<file path="src/rtl/sdrd_dirent_scanner.sv">
// ---------------------------------------------------------------------------
// sdrd_dirent_scanner
//
// Producer side of the picture entry buffer. Parses the 32-bit word stream
// of FAT32 directory sectors as 32-byte directory entries (8 words each),
// keeps only regular picture files with extension EXT, and pushes each
// match's 28-bit start cluster into the picture entry FIFO.
//
// Ports:
//   CLK        clock
//   RST        synchronous active-high reset
//   START      one-cycle pulse: clear counters and begin a scan
//   DIR_END    one-cycle pulse: upstream cluster chain finished
//   IN_DATA    directory word, byte 4k in [7:0] .. byte 4k+3 in [31:24]
//   IN_VALID   IN_DATA valid
//   IN_READY   word accepted when IN_VALID & IN_READY
//   WR         buffer write strobe, one cycle per entry
//   OUTPUT     {4'b0, cluster[27:0]}, valid while WR=1, held otherwise
//   FULL       buffer full
//   PIC_COUNT  entries written in this scan
//   DONE       scan finished (level)
//   OVERFLOW   scan stopped because MAX_ENTRIES was reached
// ---------------------------------------------------------------------------
module sdrd_dirent_scanner #(
    parameter logic [23:0] EXT         = 24'h504D42,
    parameter int          MAX_ENTRIES = 128,
    parameter int          CNT_W       = 8
) (
    input  logic             CLK,
    input  logic             RST,
    input  logic             START,
    input  logic             DIR_END,
    input  logic [31:0]      IN_DATA,
    input  logic             IN_VALID,
    output logic             IN_READY,
    output logic             WR,
    output logic [31:0]      OUTPUT,
    input  logic             FULL,
    output logic [CNT_W-1:0] PIC_COUNT,
    output logic             DONE,
    output logic             OVERFLOW
);

    localparam logic [CNT_W-1:0] MAX_CNT = CNT_W'(MAX_ENTRIES);

    typedef enum logic [1:0] {
        ST_IDLE,
        ST_SCAN,
        ST_EMIT,
        ST_DONE
    } state_t;

    state_t           state, state_nxt;
    logic [2:0]       word_idx, word_idx_nxt;
    logic [CNT_W-1:0] pic_count, pic_count_nxt, count_inc;
    logic             overflow_q, overflow_nxt;
    logic             dir_end_pend, dir_end_pend_nxt;

    // Latched fields of the entry currently being parsed
    logic [7:0]       byte0_q;
    logic [23:0]      ext_q;
    logic [7:0]       attr_q;
    logic [11:0]      cl_hi_q;
    logic [15:0]      cl_lo_q;
    logic [31:0]      out_q;

    logic             take;
    logic             in_ready_c;
    logic             wr_c;
    logic [27:0]      cluster;
    logic             entry_match;

    // Handshake: words are only taken while scanning, and an arriving
    // DIR_END wins over a word offered in the same cycle.
    assign in_ready_c = (state == ST_SCAN) && !DIR_END;
    assign take       = IN_VALID && in_ready_c;

    // The write happens combinationally in EMIT so that an entry completed
    // at cycle t is written at t+1 when the buffer has room.
    assign wr_c    = (state == ST_EMIT) && !FULL && !START;
    assign cluster = {cl_hi_q, cl_lo_q};

    // The size field arrives with word 7 itself, so it is tested directly
    // from IN_DATA in the same cycle the entry is evaluated.
    assign entry_match = (byte0_q != 8'hE5) &&
                         (attr_q != 8'h0F) &&
                         ((attr_q & 8'h18) == 8'h00) &&
                         (ext_q == EXT) &&
                         (IN_DATA != 32'd0) &&
                         (cluster >= 28'd2);

    assign count_inc = pic_count + CNT_W'(1);

    assign IN_READY  = in_ready_c;
    assign WR        = wr_c;
    assign OUTPUT    = wr_c ? {4'b0000, cluster} : out_q;
    assign PIC_COUNT = pic_count;
    assign DONE      = (state == ST_DONE);
    assign OVERFLOW  = overflow_q;

    // Next-state logic. START overrides everything; in EMIT the pending
    // write always completes before any stop condition is honoured.
    always_comb begin
        state_nxt        = state;
        word_idx_nxt     = word_idx;
        pic_count_nxt    = pic_count;
        overflow_nxt     = overflow_q;
        dir_end_pend_nxt = dir_end_pend;

        if (START) begin
            state_nxt        = ST_SCAN;
            word_idx_nxt     = 3'd0;
            pic_count_nxt    = '0;
            overflow_nxt     = 1'b0;
            dir_end_pend_nxt = 1'b0;
        end else begin
            case (state)
                ST_SCAN: begin
                    if (DIR_END) begin
                        state_nxt    = ST_DONE;
                        word_idx_nxt = 3'd0;
                    end else if (take) begin
                        if (word_idx == 3'd0 && IN_DATA[7:0] == 8'h00) begin
                            // End-of-directory marker
                            state_nxt    = ST_DONE;
                            word_idx_nxt = 3'd0;
                        end else begin
                            word_idx_nxt = word_idx + 3'd1;
                            if (word_idx == 3'd7 && entry_match) begin
                                state_nxt = ST_EMIT;
                            end
                        end
                    end
                end
                ST_EMIT: begin
                    if (DIR_END) begin
                        dir_end_pend_nxt = 1'b1;
                    end
                    if (!FULL) begin
                        pic_count_nxt    = count_inc;
                        dir_end_pend_nxt = 1'b0;
                        if (count_inc == MAX_CNT) begin
                            state_nxt    = ST_DONE;
                            overflow_nxt = 1'b1;
                        end else if (DIR_END || dir_end_pend) begin
                            state_nxt = ST_DONE;
                        end else begin
                            state_nxt = ST_SCAN;
                        end
                    end
                end
                default: begin
                end
            endcase
        end
    end

    // State, counters and the held OUTPUT value.
    always_ff @(posedge CLK) begin
        if (RST) begin
            state        <= ST_IDLE;
            word_idx     <= 3'd0;
            pic_count    <= '0;
            overflow_q   <= 1'b0;
            dir_end_pend <= 1'b0;
            out_q        <= 32'd0;
        end else begin
            state        <= state_nxt;
            word_idx     <= word_idx_nxt;
            pic_count    <= pic_count_nxt;
            overflow_q   <= overflow_nxt;
            dir_end_pend <= dir_end_pend_nxt;
            if (wr_c) begin
                out_q <= {4'b0000, cluster};
            end
        end
    end

    // Field capture for the entry being parsed. Stale fields from a
    // discarded partial entry are harmless: every field is rewritten
    // before the next evaluation at word 7.
    always_ff @(posedge CLK) begin
        if (RST) begin
            byte0_q <= 8'd0;
            ext_q   <= 24'd0;
            attr_q  <= 8'd0;
            cl_hi_q <= 12'd0;
            cl_lo_q <= 16'd0;
        end else if (take && !START) begin
            case (word_idx)
                3'd0: byte0_q <= IN_DATA[7:0];
                3'd2: begin
                    ext_q  <= IN_DATA[23:0];
                    attr_q <= IN_DATA[31:24];
                end
                3'd5: cl_hi_q <= IN_DATA[11:0];
                3'd6: cl_lo_q <= IN_DATA[31:16];
                default: begin
                end
            endcase
        end
    end

endmodule
</file>
<file path="config.mk">
export PLATFORM = ihp-sg13g2
export DESIGN_NAME = sdrd_dirent_scanner
export DESIGN_NICKNAME = d
export VERILOG_FILES = /design/src/rtl/sdrd_dirent_scanner.sv
export SDC_FILE = /design/constraint.sdc
export NUM_CORES = 1
export LEC_CHECK = 0
export BUFFER_PORTS_ARGS = -buffer_cell sg13g2_buf_2
export CORE_ASPECT_RATIO = 0.8
export CORE_MARGIN = 18
export CORE_UTILIZATION = 27
export CTS_CLUSTER_SIZE = 5
export DETAILED_ROUTE_END_ITERATION = 12
export HOLD_SLACK_MARGIN = 0.1
export PLACE_DENSITY = 0.48
export RECOVER_POWER = 25
export SYNTH_ARGS = -nofsm -noshare
export SYNTH_HDL_FRONTEND = slang
export SYNTH_SLANG_ARGS = --single-unit
</file>
<file path="constraint.sdc">
create_clock -name CLK -period 3.71 [get_ports CLK]
set_clock_uncertainty 0.05 [all_clocks]
set_input_delay 0.1855 -clock CLK [delete_from_list [all_inputs] [get_ports CLK]]
set_output_delay 0.1855 -clock CLK [all_outputs]
set_load 0.01 [all_outputs]
</file>
# Yosys cells after proc, flatten, opt, wreduce, memory -nomap -nowiden
# Cells that the tools add are included.
[classes]
n_addsub = 2
magnitude_cmp = 1
eq_ne = 18
n_mux = 15
bitwise_logic = 1
n_reduce_logical = 34
[op_table]
columns = ["operator", "count"]
rows = [
  ["$mux 32", 1],
  ["$reduce_bool 32->1", 1],
  ["$ge 28x2->1 const B", 1],
  ["$eq 24x23->1 const B", 1],
  ["$logic_not 8->1", 2],
  ["$mux 2", 7],
  ["$reduce_and 2->1", 7],
  ["$logic_and 1x1->1", 12],
  ["$eq 3x3->1 const B", 3],
  ["$mux 3", 3],
  ["$add 8x1->8 const B", 1],
  ["$eq 8x8->1 const B", 1],
  ["$ne 8x4->1 const B", 1],
  ["$ne 8x8->1 const B", 1],
  ["$reduce_and 4->1", 2],
  ["$ne 3x3->1 const B", 2],
  ["$ne 5x3->1 const B", 1],
  ["$eq 2x2->1 const B", 2],
  ["$ne 4x2->1 const B", 1],
  ["$ne 4x4->1 const B", 1],
  ["$pmux 2 s2", 1],
  ["$reduce_bool 2->1", 2],
  ["$add 3x1->3 const B", 1],
  ["$eq 3x2->1 const B", 1],
  ["11 further kinds", 15],
]
[totals]
reg_bits = 115
in_bits = 38
out_inout_bits = 44
wordCells = 83

# Logic depth before layout (Yosys ltp)
# Gate-level depths: netlist (run 1).
[logic_depth]
ltp_word = 13
ltp_mapped = 8

# Worst setup path before layout (run 1)
# Ideal clock, no wire load.
[synth_timing]
kind = "reg-to-reg"
startpoint = "register state[1]"
endpoint = "register cl_hi_q[2]"
arrival_time_ns = 1.131
slack_ns = 2.412
path_stages_with_launch = 8
path_buffers = 2
period_less_slack_ns = 1.298
cell_sequence = "dfrbpq_1 -> buf_4 -> nand2b_2 -> nor4_2 -> nand4_1 -> buf_4 -> mux2_1 -> and2_1"
[synth_via]
elab_chain_len = 5
[synth_lines]
columns = ["item", "line", "text"]
rows = [
  ["start: declaration", "53", "state_t state, state_nxt;"],
  ["start signal: assignment", "168", "state <= state_nxt;"],
  ["$eq 2x1->1", "75", "assign in_ready_c = (state == ST_SCAN) && !DIR_END;"],
  ["$logic_and 1x1->1", "75", ""],
  ["$logic_and 1x1->1", "76", "assign take = IN_VALID && in_ready_c;"],
  ["$logic_and 1x1->1", "189", "end else if (take && !START) begin"],
  ["$reduce_and 2->1 (no source line)", "-", ""],
  ["end signal: assignment", "196", "3'd5: cl_hi_q <= IN_DATA[11:0];"],
  ["end: declaration", "63", "logic [11:0] cl_hi_q;"],
]
# Every way passes these cells.
# A chain may end at the register's enable or synchronous reset.

# Worst setup path after layout (run 1)
[layout_timing]
startpoint = "register state[0]"
endpoint = "output OUTPUT[2]"
[layout_via]
elab_chain_len = 4
[layout_lines]
columns = ["item", "line", "text"]
rows = [
  ["$eq 2x2->1", "80", "assign wr_c = (state == ST_EMIT) && !FULL && !START;"],
  ["$logic_and 1x1->1 (2 in a row)", "80", ""],
  ["$mux 32", "-", ""],
  ["end: declaration", "37", "output logic [31:0] OUTPUT,"],
]
# Every way passes these cells.

==> metrics.md, run 1 <==
| Metric | Value |
|---|---|
| Status | `complete, but fails checks` |
| Violated checks | `fanout limit` |
| Area leader, netlist | `dfrbpq_1` |
| Worst-path clk slew | `0.03 ns` |
| Yosys warns | `1` |
| Initial antenna violation count | `0` |
| Clk sink count | `109` |
| Critical path required time | `3.47 ns` |
| # Taps | `0` |
| Die H | `roughly 200 um` |
| Minimum clock period | `about 2.3 ns` |
| WL per Instance | `25.9 um` |
| Area contributors post-synth | `dfrbpq_1 58%, mux2_1 13%, and2_1 7.0%, nand2_1 4.4%, a21oi_1 3.5%` |
| Crit path DAT | `2.02 ns` |
| Seq/Total Area, Yosys | `0.581` |
| RSZ-0062 raised after global routing | `false` |
| Net Switching | `around 0.00039 W` |
| Reg2reg start | `state[0]` |
| Worst r2r path cells | `6` |
| Worst setup path end | `OUTPUT[2]` |
| Antenna Nets Post-Route | `0` |
| Slew headroom | `0.713` |
| Core Rows | `43` |
| Slew Viols, Final | `0` |
| NumNets Final | `754` |
| Combinational power share | `0.033` |
| Number of setup violations in the final report | `0` |
| Yosys reg bits | `109` |
| Leakage | `1410 nW` |
| Setup TNS | `0 ns` |
| Via density | `5.22` |
| Hold WC Path Type | `in -> reg` |
| Cell variety after synth | `27` |
| Largest net degree at the start of global routing | `17` |
| Fin crit share | `0.608` |
| Die W | `between 200 and 250 um` |
| # diodes | `0` |
| Flop2flop setup slack | `1.57 ns` |
| DRC | `0` |
| CTS tree | `built` |
| Routed vias | `about 3,700` |
| VDD IR-drop max | `2.72 mV` |
| Critical path launch point type | `flop` |
| Max Cap Viol | `0` |
| Vias in the first global route | `about 4,200` |
| PortBufs | `approximately 80` |
| Placer Congestion | `0.501` |
| Fmax | `443 MHz` |
| Internal power | `~0.0023 W` |
| CP startpoint | `state[0]` |
| CTS H-tree lvls | `4` |
| Total wire length | `18,500 um` |
| Initial DRC count | `114` |
| Syn_area_per_cell | `19.3 um^2` |
| Max-fanout violation count | `1` |
| Share of cells above drive strength 1 | `0.120` |
| Detailed Place HPWL | `between 10,000 and 15,000 um` |
| Tightest Pin Transition | `around 0.7 ns` |
| RR Endpoint | `cl_hi_q[9]` |
| Cell Area, Synth | `just over 0.009 mm^2` |
| Die ar. | `0.0487 mm^2` |
| Gr usage total | `0.0536` |
| Critical Path Sink Type | `output port` |
| Setup CP Type | `reg -> out` |
| 1st-pass router iterations | `4` |
| Final Hold Viols | `0` |
| Worst Path Max Fanout | `8` |
| Initial core utilization | `0.275` |
| Grt total ovfl | `0` |
| Synth Instances | `476` |
| Clock Power Share | `0.369` |
| Synth-to-Final Area Change | `29.7%` |
| Sequential power share | `0.598` |
| Core area | `0.0335 mm^2` |
| Pwr dens | `roughly 220 mW/mm^2` |
| Post-CTS resize count | `0` |
| Top-level I/O count | `82` |
| Net Sw Frac | `0.145` |
| First-pass GRT wire length | `29,200 um` |
| Fillers | `2,127` |
| Num CTS Buffers | `17` |
| Worst-skew pair later-pin latency | `roughly 0.3 ns` |
| CTS root buf | `buf_8` |
| Proportion of netlist area held by the largest area contributor | `0.581` |
| Power, Total | `0.00267 W` |
| Maximum root-to-sink buffer count | `2` |
[how the worst min path moves through the flow]
stage | startpoint | end | slack, ns | depth (start not counted)
finish | IN_DATA[24] | cl_lo_q[8] | 0.12 | 3
global route | IN_DATA[26] | cl_lo_q[10] | 0.11 | 3
CTS | IN_DATA[24] | cl_lo_q[8] | 0.10 | 3
detailed placement | OVERFLOW | OVERFLOW | 0.23 | 2
global placement | OVERFLOW | OVERFLOW | 0.23 | 2
floorplan | dir_end_pend | dir_end_pend | 0.22 | 2
[layout make-up]
| type | instances | area, um^2 | share of cell area |
|---|---|---|---|
| flip-flops and latches | 109 | 5340 | 0.448 |
| multi-input cells | 327 | 3530 | 0.296 |
| repair buffers | 142 | 1450 | 0.121 |
| tie cells | 109 | 791 | 0.0663 |
| clock buffers | 17 | 749 | 0.0628 |
| inverters | 10 | 54.4 | 0.00456 |
| clock inverters | 3 | 16.3 | 0.00137 |
[cell usage after synthesis (all sizes together)]
| cell type | n |
|---|---|
| nand2 | 56 |
| nand2b | 7 |
| dfrbpq | 109 |
| buf | 29 |
| xnor2 | 3 |
| inv | 10 |
| and3 | 1 |
| or4 | 1 |
| and2 | 71 |
| nor3 | 3 |
| tiehi | 1 |
| nand4 | 11 |
| or3 | 1 |
| xor2 | 5 |
| a21oi | 35 |
| mux2 | 64 |
| nand3b | 1 |
| nor2 | 21 |
| or2 | 1 |
| nand3 | 8 |
| o21ai | 5 |
| nor2b | 9 |
| nor4 | 24 |
[per-stage QoR]
| step | setup slack [ns] | instance area [um^2] | utilization | instances | hold slack [ns] |
|---|---|---|---|---|---|
| final | 1.45 | 11900 | 0.356 | 717 | 0.121 |
| after global routing | 1.21 | 11900 | 0.356 | 717 | 0.109 |
| after CTS | 1.36 | 12000 | 0.358 | 717 | 0.102 |
| after detailed placement | 1.70 | 10700 | 0.319 | 665 | 0.227 |
| after global placement | 1.77 | 10700 | 0.319 | 665 | 0.226 |
| after floorplan | 2.41 | 9980 | - | 584 | 0.215 |
[state kept, by name (all words and copies together) (netlist names)]
name / count
byte0_q: 8
attr_q: 2
PIC_COUNT: 8
dir_end_pend: 1
word_idx: 3
ext_q: 24
cl_hi_q: 12
cl_lo_q: 16
OVERFLOW: 1
state: 2
out_q: 32
[metal layers]
metal   wire length [um]  track usage
Metal5                 7            0
Metal4               135            0
Metal3              8700       0.0909
Metal2              9700        0.127
[kinds of logic (layout without fill, tap and decap cells)]
group / Yosys count / count (layout) / synth area share
and+or+nand+nor: 215 / 215 / 0.207
DFF: 109 / 109 / 0.581
muxes: 64 / 64 / 0.126
AOI/OAI and AO/OA: 40 / 40 / 0.0395
buffers and inverters: 39 / 172 / 0.0326
xor gates and xnor gates: 8 / 8 / 0.0126
other: 1 / 109 / 0.000789
[power groups by stage]
stage	Clock (W)	Combinational, W	Sequential (W)
final	0.000986	0.0000876	0.00160
after global routing	0.00105	0.0000987	0.00160
after CTS	0.00101	0.0000884	0.00160
after detailed placement	0	0.0000677	0.00161
after global placement	0	0.0000676	0.00161
after floorplan	0	0.0000352	0.00161
[critical path, stage by stage, from the launching register on]
cell and delay [ns]:
dfrbpq_1 0.22, nand2b_1 0.16, nand2b_1 0.13, nor2_1 0.35
buf_1 0.27, buf_1 0.26, mux2_1 0.23, buf_2 0.09
[repair_timing]
| action | in CTS | in global routing |
|---|---|---|
| setup buffers | 0 | 0 |
| hold buffers | 32 | 0 |
| endpoints found under the hold margin | 34 | 0 |
[placed cells by master (no fill, tap or decap), types with 13 or more instances in the layout]
cell type,n
dfrbpq_1,109
tiehi,109
and2_1,71
buf_2,69
mux2_1,64
nand2_1,56
buf_1,41
a21oi_1,35
dlygate4sd3_1,32
nor4_1,24
nor2_1,21
buf_16,16
inv_1,13
(Power assumes the default switching activity.)
==> run 2: changes to the inputs <==
==> constraint.sdc (replaced) <==
create_clock -name CLK -period 2.3 [get_ports CLK]
set_clock_uncertainty 0.05 [all_clocks]
set_input_delay 0.115 -clock CLK [delete_from_list [all_inputs] [get_ports CLK]]
set_output_delay 0.115 -clock CLK [all_outputs]
set_load 0.01 [all_outputs]
==> run 2 against run 1 <==
  * The run still ends with fanout limit unresolved
  * Sequential power up 61%
  * Cell count up 1.5%
  * Non-clock buffer count up 11
  * Worst setup slack got worse by 1.1 ns
  * Largest cell class unchanged
  * Total power grew 62%
  * Clock power grew 61%
  * Via count up 3.7%
  * Critical path depth is 1 lower
  * Die area is the same
  * Count of clock-buffer cells in the layout did not move
  * Wire length increased by 4.0%
==> metrics.md, run 2 (same netlist as run 1, synthesis figures left out) <==
| Metric | Value |
|---|---|
| Hold path startpoint | `OVERFLOW` |
| Total wire length | `19,300 um (+4.0%)` |
| NumNets Final | `765 (+1.5%)` |
| Fin util | `0.361 (+0.00466)` |
| Post-CTS resize count | `0 (unchanged)` |
| Worst-path clk slew | `0.03 ns (about the same)` |
| Die W | `242 um (unchanged)` |
| Worst-skew pair later-pin latency | `0.30 ns (about the same)` |
| Die H | `201 um (unchanged)` |
| Metal4 routed WL | `457 um (+240%)` |
| CTS tree | `built` |
| VDD IR-drop max | `2.68 mV (-1.3%)` |
| PortBufs | `81 (unchanged)` |
| Violated checks | `fanout limit` |
| Initial antenna violation count | `0 (unchanged)` |
| Routed vias | `3,886 (+3.7%)` |
| Leakage | `1400 nW (-0.69%)` |
| Initial core utilization | `0.275 (unchanged)` |
| Register area | `0.00534 mm^2 (unchanged)` |
| Maximum root-to-sink buffer count | `2 (unchanged)` |
| Largest Register | `out_q` |
| Grt total ovfl | `0 (unchanged)` |
| Most frequent cells in the layout | `109 x dfrbpq_1, 109 x tiehi, 71 x and2_1, 71 x buf_2, 64 x mux2_1` |
| Detailed Place HPWL | `15,300 um (+3.4%)` |
| Max-fanout violation count | `1 (unchanged)` |
| Hold WC Path Type | `reg -> reg` |
| Number of setup violations in the final report | `0 (unchanged)` |
| Postcts setup bufs | `0 (unchanged)` |
| Critical path required time | `2.43 ns (-1.04 ns)` |
| Placer Congestion | `0.507 (+1.1%)` |
| Largest register FFs | `32 (unchanged)` |
| # Taps | `0 (unchanged)` |
| Antenna Nets Post-Route | `0 (unchanged)` |
| Max Cap Viol | `0 (unchanged)` |
| Slew headroom | `0.789 (+0.0757)` |
| Critical Path Sink Type | `flop` |
| Hold_buf cts | `40 (+25%)` |
| Core area | `0.0335 mm^2 (unchanged)` |
| Num CTS Buffers | `17 (unchanged)` |
| Die ar. | `0.0487 mm^2 (unchanged)` |
| Setup TNS | `0 ns (unchanged)` |
| 1st-pass router iterations | `4 (unchanged)` |
| Largest net degree at the start of global routing | `17 (unchanged)` |
| RSZ-0062 raised after global routing | `false` |
| Top-level I/O count | `82 (unchanged)` |
| Reg2reg start | `state[0]` |
| DRC | `0 (unchanged)` |
| Routed length on Metal2 | `10,100 um (+4.0%)` |
| Via density | `5.34 (+2.2%)` |
| Fillers | `2,137 (+0.47%)` |
| Slew Viols, Final | `0 (unchanged)` |
| Top flop regs | `out_q (32), ext_q (24), cl_lo_q (16)` |
| Metal3 wire length | `8740 um (+0.51%)` |
| Minimum clock period | `1.97 ns` |
| Crit path DAT | `2.11 ns (+0.09 ns)` |
| Gr usage total | `0.0550 (+0.00140)` |
| Core Rows | `43 (unchanged)` |
| First-pass GRT wire length | `29,800 um (+2.2%)` |
| Pwr dens | `357 mW/mm^2 (+60%)` |
| Synth-to-Final Area Change | `31.4%` |
| CTS H-tree lvls | `4 (unchanged)` |
| CP startpoint | `state[0]` |
| Share of cells above drive strength 1 | `0.121 (+0.000935)` |
| Worst Path Max Fanout | `7 (-1)` |
| Initial DRC count | `187 (+64%)` |
| WL per Instance | `26.5 um (+2.5%)` |
| # diodes | `0 (unchanged)` |
| Setup CP Type | `reg -> reg` |
| Tightest Pin Transition | `0.530 ns (-0.190 ns)` |
| Clk sink count | `109 (unchanged)` |
| Final Hold Viols | `0 (unchanged)` |
| Status | `complete, but fails checks` |
| Fmax | `between 500 and 600 MHz` |
| Worst hold margin | `0.237 ns (+0.116 ns)` |
| CTS root buf | `buf_8` |
| Critical path launch point type | `flop` |
| Fin crit share | `0.857` |
| Footprint of the multi-input gates | `0.00353 mm^2 (unchanged)` |
| Vias in the first global route | `4,310 (+2.4%)` |
==> run 2: cell count changes in the layout (fill, tap and decap cells not counted) <==
cell           previous run  this run
buf_1                    41        42
dlygate4sd3_1            32        40
buf_2                    69        71
==> run 2: area by class of cell <==
type                       count  share of cell area
clock buffer                  17              0.0620
clock inverter                 3             0.00135
inverter                      10             0.00450
multi-input combinational    327               0.292
sequential                   109               0.442
tie                          109              0.0655
timing repair buffer         153               0.133
==> run 2: metal layers <==
metal / vias to the layer above / track usage / part of all wire
Metal1: 2095 / - / -
Metal2: 1730 / 0.132 / 0.52
Metal3: 59 / 0.0906 / 0.45
Metal4: 2 / 0.00238 / 0.024
Metal5: - / 0 / 0.00010
==> run 2: worst max-delay path: stages (launching register included) <==
cell	delay, ns
dfrbpq_1	0.23
nand2b_1	0.17
nor4_1	0.36
nand4_1	0.56
buf_2	0.25
mux2_1	0.15
and2_1	0.08
==> run 2: where the power goes <==
group	switching, W	internal [W]
sequential	0.00000383	0.00257
combinational	0.0000832	0.0000683
clock	0.000543	0.00105
==> run 2: metrics by stage <==
step	cell area, um^2	std cells	worst slack (ns)	total power (W)
global placement	10700	668	0.650	0.00271
global route	12100	728	0.142	0.00445
finish	12100	728	0.329	0.00432
CTS	12100	728	0.333	0.00436
floorplan	9980	584	1.00	0.00266
detailed placement	10700	668	0.578	0.00271
==> run 2: worst paths after layout <==
path,endpoint,slack [ns],cells past startpoint
max,cl_lo_q[5],0.33,6
min,OVERFLOW,0.24,2
max reg2reg,cl_lo_q[5],0.33,6
min reg2reg,OVERFLOW,0.24,2
